### config.mk
export PLATFORM = ihp-sg13g2
export DESIGN_NAME = gobang_turn_ctrl
export DESIGN_NICKNAME = d
export VERILOG_FILES = /design/src/rtl/gobang_pkg.sv /design/src/rtl/gobang_cell_check.sv /design/src/rtl/gobang_turn_ctrl.sv
export SDC_FILE = /design/constraint.sdc
export NUM_CORES = 1
export LEC_CHECK = 0
export BUFFER_PORTS_ARGS = -buffer_cell sg13g2_buf_2
export CAP_MARGIN = 40
export CORE_UTILIZATION = 31
export CTS_BUF_LIST = sg13g2_buf_8
export DETAILED_ROUTE_END_ITERATION = 10
export HOLD_SLACK_MARGIN = 0.1
export PLACE_DENSITY = 0.62
export SYNTH_ARGS = -nofsm -noshare
export SYNTH_HDL_FRONTEND = slang
export SYNTH_HIERARCHICAL = 1
export SYNTH_SLANG_ARGS = --single-unit
### constraint.sdc
create_clock -name clk -period 4.9 [get_ports clk]
set_input_delay 0.245 -clock clk [delete_from_list [all_inputs] [get_ports clk]]
set_output_delay 0.245 -clock clk [all_outputs]
set_load 0.02 [all_outputs]
### src/rtl/gobang_pkg.sv
// Shared constants, state/result encodings and board-index helper for the gobang turn sequencer.
package gobang_pkg;

  localparam int BOARD_N = 15;
  localparam int CELLS   = BOARD_N * BOARD_N;
  localparam int IDX_W   = 8;

  typedef enum logic [2:0] {
    S_IDLE       = 3'd0,
    S_WAIT_HUMAN = 3'd1,
    S_CHECK_H    = 3'd2,
    S_JUDGE_H    = 3'd3,
    S_RUN_AI     = 3'd4,
    S_JUDGE_A    = 3'd5,
    S_OVER       = 3'd6,
    S_ERROR      = 3'd7
  } state_t;

  typedef enum logic [1:0] {
    RES_NONE  = 2'b00,
    RES_HUMAN = 2'b01,
    RES_AI    = 2'b10,
    RES_DRAW  = 2'b11
  } result_t;

  // Row-major cell index; out-of-range coordinates still fit in 8 bits (max 240).
  function automatic logic [IDX_W-1:0] cell_index(input logic [3:0] x, input logic [3:0] y);
    return ({4'd0, y} * 8'(BOARD_N)) + {4'd0, x};
  endfunction

endpackage

### src/rtl/gobang_cell_check.sv
// Combinational legality check for one board coordinate: on the board and empty on both bitmaps.
module gobang_cell_check
  import gobang_pkg::*;
(
  input  logic [3:0]       x,
  input  logic [3:0]       y,
  input  logic [CELLS-1:0] human_board,
  input  logic [CELLS-1:0] ai_board,
  output logic [IDX_W-1:0] index,
  output logic             legal
);

  logic in_range;
  logic occupied;

  always_comb begin
    index    = cell_index(x, y);
    in_range = (x < 4'(BOARD_N)) && (y < 4'(BOARD_N));
    occupied = 1'b0;
    // Only look at the bitmaps when the index is known to be inside them.
    if (in_range) begin
      occupied = human_board[index] | ai_board[index];
    end
    legal = in_range && !occupied;
  end

endmodule

### src/rtl/gobang_turn_ctrl.sv
// Turn sequencer for 15x15 gobang: owns both boards, validates moves, drives aiGo, declares win/draw.
// Optional AI search watchdog enabled by defining GOBANG_AI_WATCHDOG_EN.
//
// Handshakes: a human move transfers on a cycle where move_valid && move_ready;
// ai_enable is a level held through RUN_AI and the AI move transfers on the cycle
// ai_finish is sampled high while ai_enable is high. new_game overrides both.
module gobang_turn_ctrl
  import gobang_pkg::*;
#(
  parameter int AI_TIMEOUT = 1000000,
  parameter int WD_W       = 20
) (
  input  logic             clk,
  input  logic             reset,
  input  logic             start,
  input  logic             new_game,
  input  logic             move_valid,
  input  logic [3:0]       move_x,
  input  logic [3:0]       move_y,
  output logic             move_ready,
  output logic             move_reject,
  output logic             ai_enable,
  input  logic             ai_finish,
  input  logic [3:0]       ai_x,
  input  logic [3:0]       ai_y,
  input  logic             hm_win,
  input  logic             ai_win,
  output logic [CELLS-1:0] human_board,
  output logic [CELLS-1:0] ai_board,
  output logic [7:0]       move_count,
  output logic [1:0]       result,
  output logic [2:0]       fsm_state
);

  state_t           state;
  state_t           state_nxt;
  logic [3:0]       hx;
  logic [3:0]       hy;
  logic [3:0]       chk_x;
  logic [3:0]       chk_y;
  logic [IDX_W-1:0] chk_idx;
  logic             chk_legal;
  logic             board_full;
  logic             human_commit;
  logic             ai_commit;
  logic             wd_expired;

  // The checker serves the latched human move, except while the AI owns the turn.
  always_comb begin
    chk_x = hx;
    chk_y = hy;
    if (state == S_RUN_AI) begin
      chk_x = ai_x;
      chk_y = ai_y;
    end
  end

  gobang_cell_check u_cell_check (
    .x           (chk_x),
    .y           (chk_y),
    .human_board (human_board),
    .ai_board    (ai_board),
    .index       (chk_idx),
    .legal       (chk_legal)
  );

  assign board_full   = (move_count == 8'(CELLS));
  assign human_commit = (state == S_CHECK_H) && chk_legal && !new_game;
  assign ai_commit    = (state == S_RUN_AI) && ai_finish && chk_legal && !new_game;

`ifdef GOBANG_AI_WATCHDOG_EN
  logic [WD_W-1:0] wd_cnt;

  // Held at zero outside RUN_AI, so every search starts counting from zero.
  always_ff @(posedge clk or negedge reset) begin
    if (!reset) begin
      wd_cnt <= '0;
    end else if (state != S_RUN_AI) begin
      wd_cnt <= '0;
    end else begin
      wd_cnt <= wd_cnt + 1'b1;
    end
  end

  assign wd_expired = (state == S_RUN_AI) && (wd_cnt == WD_W'(AI_TIMEOUT - 1));
`else
  localparam bit unused_wd_cfg = (AI_TIMEOUT > 0) && (WD_W > 0);
  assign wd_expired = 1'b0;
`endif

  // State register.
  always_ff @(posedge clk or negedge reset) begin
    if (!reset) begin
      state <= S_IDLE;
    end else begin
      state <= state_nxt;
    end
  end

  // Next-state logic; new_game beats every other event in the same cycle.
  always_comb begin
    state_nxt = state;
    if (new_game) begin
      state_nxt = S_IDLE;
    end else begin
      case (state)
        S_IDLE: begin
          if (start) state_nxt = S_WAIT_HUMAN;
        end
        S_WAIT_HUMAN: begin
          if (move_valid) state_nxt = S_CHECK_H;
        end
        S_CHECK_H: begin
          state_nxt = chk_legal ? S_JUDGE_H : S_WAIT_HUMAN;
        end
        S_JUDGE_H: begin
          if (hm_win || board_full) state_nxt = S_OVER;
          else                      state_nxt = S_RUN_AI;
        end
        S_RUN_AI: begin
          if (ai_finish)       state_nxt = chk_legal ? S_JUDGE_A : S_ERROR;
          else if (wd_expired) state_nxt = S_ERROR;
        end
        S_JUDGE_A: begin
          if (ai_win || board_full) state_nxt = S_OVER;
          else                      state_nxt = S_WAIT_HUMAN;
        end
        S_OVER:  state_nxt = S_OVER;
        S_ERROR: state_nxt = S_ERROR;
        default: state_nxt = S_IDLE;
      endcase
    end
  end

  // Output logic.
  always_comb begin
    move_ready  = 1'b0;
    move_reject = 1'b0;
    ai_enable   = 1'b0;
    fsm_state   = state;
    case (state)
      S_WAIT_HUMAN: move_ready  = 1'b1;
      S_CHECK_H:    move_reject = !chk_legal && !new_game;
      S_RUN_AI:     ai_enable   = 1'b1;
      default: ;
    endcase
  end

  // Latched human move: captured on the accepting handshake only.
  always_ff @(posedge clk or negedge reset) begin
    if (!reset) begin
      hx <= '0;
      hy <= '0;
    end else if ((state == S_WAIT_HUMAN) && move_valid && !new_game) begin
      hx <= move_x;
      hy <= move_y;
    end
  end

  // Boards only change on a committed move, so humanIn is stable during a search.
  always_ff @(posedge clk or negedge reset) begin
    if (!reset) begin
      human_board <= '0;
      ai_board    <= '0;
      move_count  <= '0;
      result      <= RES_NONE;
    end else if (new_game) begin
      human_board <= '0;
      ai_board    <= '0;
      move_count  <= '0;
      result      <= RES_NONE;
    end else begin
      if (human_commit) begin
        human_board[chk_idx] <= 1'b1;
      end
      if (ai_commit) begin
        ai_board[chk_idx] <= 1'b1;
      end
      if ((human_commit || ai_commit) && !board_full) begin
        move_count <= move_count + 8'd1;
      end
      case (state)
        S_IDLE: begin
          if (start) result <= RES_NONE;
        end
        S_JUDGE_H: begin
          if (hm_win)          result <= RES_HUMAN;
          else if (board_full) result <= RES_DRAW;
        end
        S_JUDGE_A: begin
          if (ai_win)          result <= RES_AI;
          else if (board_full) result <= RES_DRAW;
        end
        default: ;
      endcase
    end
  end

endmodule
==> results_dict.tcl <==
set metrics [dict create \
    maxSlewViolCount 0 \
    clock_path_buffers 3 \
    max-vdd-ir-drop_mv 7.51 \
    synth-seq-area-share 0.558 \
    reg2reg_slack_ps 280 \
    die_area_um2 160000 \
    cp_max_fo 8 \
    wire_per_inst_um 49.5 \
    maxSlewHeadroom 0.772 \
    ys.flop_type "dfrbpq_1" \
    routed_wl_mm 153 \
    critPathKind "register to register" \
    clockPowerShare 0.160 \
    taps 0 \
    grt_max_degree 17 \
    finalHoldViolCount 0 \
    clk_latency_ps 390 \
    switching_power_mw 5.95 \
    power_mw 14.3 \
    vias 21745 \
    layout-drive-gt1-share 0.283 \
    cts_tree "done" \
    start_util 0.313 \
    synth_top_area_cell "dfrbpq_1" \
    grt_pass1_vias 21018 \
    synthTopCellsByArea "dfrbpq_1 56%, a21oi_1 8.0%, nor2_1 7.8%, nor3_1 6.6%, a21oi_2 3.9%" \
    violations "max-fanout violations" \
    ant_nets 0 \
    yosysTopAreaCellShare 0.558 \
    worst_path_most_repeated_cell "buf_2" \
    syn-num-nets 2370 \
    drt_iter0_markers 1735 \
    rsz0062_at_grt "false" \
    n_antenna_cell 0 \
    period_share 0.942 \
    timing.final.ws_setup_ps 282 \
    final_common_cell "buf_2" \
    p_seq_frac 0.371 \
    antenna_found_initial 0 \
    cts_buffers 77 \
    drcViolationCount 0 \
    clock_sinks 471 \
    fp.dieH_um 400 \
    end_kind "register" \
    fmax_ghz 0.217 \
    cp_num_buf_inv 9 \
    avgSynthCellArea_um2 17.6 \
    h-tree-depth 4 \
    grt_use_total 0.120 \
    fillers 8557 \
    grt_overflow 0 \
    die_width_um 400 \
    port-buffer-count 489 \
    max_slew.worst_pin.slew_ps 572 \
    grt_first_pass_wirelength_mm 205 \
    ys_ff_latch 471 \
    drv_fanout 1 \
    core_um2 132000 \
    setup_viol 0 \
    clk_pin_slew_worst_paths_ps 30 \
    syn_inst 2346 \
    firstDrtPassIters 5 \
    slowest_stage "mux2_1" \
    cpLargestDelayFamily "buffers and inverters" \
    critPathRequiredTime_ps 5160 \
    crit_path_start_kind "register" \
    worst_path_largest_cell_delay_ps 290 \
    maxCapViolCount 0 \
    boundaryPins 490 \
    final_nets 3116 \
    critPathArrivalTime_ps 4880 \
    min_path_type "primary input to register" \
    via_per_inst 7.02 \
    yosysWarnings 4 \
    status "finished with violations" \
    synthToLayoutAreaGrowth_pct 17.1 \
    yosysUniqueCellTypes 39 \
    dp_slack_ps -168 \
    dp_hpwl_mm 123 \
    fin_crit_ps 4620 \
    final_cell_mix "516 x buf_2, 471 x dfrbpq_1, 443 x nor2_1" \
    comb_power_share 0.469 \
    rows 96 \
    gp_congestion 0.580 \
    switching_share 0.418 \
    cts-root-buf "buf_8" \
    syn_area_um2 41400 \
    finalClockSkew_ps 18.5 \
    power_leakage_nw 5470 \
    power_density_nw_per_um2 294 \
    p_int_mw 8.29 \
]
## stage by stage
stage          cells  setup TNS, ps  utilization  instance area (um^2)  hold slack [ps]
2_1_floorplan   2346              0            -                 41400              299
3_3_place_gp    2989           -455        0.349                 46200              280
3_5_place_dp    2990          -3980        0.349                 46200              277
4_1_cts         3086              0        0.365                 48300              120
5_1_grt         3097              0        0.366                 48400              118
6_report        3097              0        0.366                 48400              171
## synth_stat cells (3+ instances only)
master / n
a21o_1: 4
a21oi_1: 367
a21oi_2: 112
a221oi_1: 14
a22oi_1: 8
and2_1: 19
and4_1: 3
buf_1: 85
buf_2: 33
buf_4: 47
buf_8: 25
dfrbpq_1: 471
inv_1: 17
inv_2: 4
mux2_1: 29
mux4_1: 8
nand2_1: 41
nand2_2: 3
nand2b_1: 22
nand3_1: 17
nand4_1: 14
nor2_1: 443
nor2_2: 136
nor2b_1: 15
nor2b_2: 7
nor3_1: 302
nor3_2: 4
nor4_1: 5
o21ai_1: 49
or2_1: 13
or3_1: 3
or4_1: 3
xnor2_1: 6
xor2_1: 10
## cell families after synthesis
family / count (synthesis) / share of synthesized area
and+or+nand+nor: 1054 / 0.220
AOI/OAI and AO/OA: 554 / 0.139
DFF: 471 / 0.558
buffers and inverters: 214 / 0.0583
muxes: 37 / 0.0201
xor gates and xnor gates: 16 / 0.00561
## timing repair
action / CTS / global route
gates resized for setup: 0 / 5
hold buffers: 11 / 0
endpoints found under the setup margin: 53 / 355
pin swaps: 1 / 8
setup buffers: 1 / 11
endpoints found under the hold margin: 14 / 0
## sequential cells by signal (all words and copies together), names as in the netlist
register / flops
ai_board: 225
fsm_state: 3
hy: 4
human_board: 225
hx: 4
result: 2
move_count: 8
## worst min-delay path, cell delays in order
cell,delay [ps]
buf_2,80
nand2_1,60
a21oi_1,90
nor3_1,50
## metal layers
layer | global-route usage | vias up | routed length, um
Metal3 | 0.202 | 986 | 71500
Metal4 | 0.00635 | 41 | 8250
Metal2 | 0.280 | 10762 | 73000
Metal5 | 0 | - | 431
Metal1 | - | 9956 | -
## area by class of cell
class	count	area (um^2)	area share
multi-input combinational	1661	15900	0.328
timing repair buffer	859	7370	0.152
clock inverter	2	18.1	0.000375
inverter	22	132	0.00273
sequential	471	23100	0.476
clock buffer	82	1930	0.0399
## power groups by stage
stage               logic [mW]  clock network [mW]  registers [mW]
floorplan                 3.87                   0            5.34
global placement          6.48                   0            5.34
detailed placement        6.50                   0            5.34
CTS                       6.53                2.26            5.28
global route              7.12                2.39            5.28
finish                    6.69                2.28            5.28
## worst paths after layout
check | from | endpoint | cells past startpoint
max in group asynchronous | reset | ai_board[82] | 8
hold reg to reg | result[0] | result[0] | 2
setup / recovery | fsm_state[2] | ai_board[155] | 25
min in group asynchronous | reset | hy[1] | 2
hold / removal | start | result[0] | 4
setup reg to reg | fsm_state[2] | ai_board[155] | 25
Power figures use the tool's default switching activity.
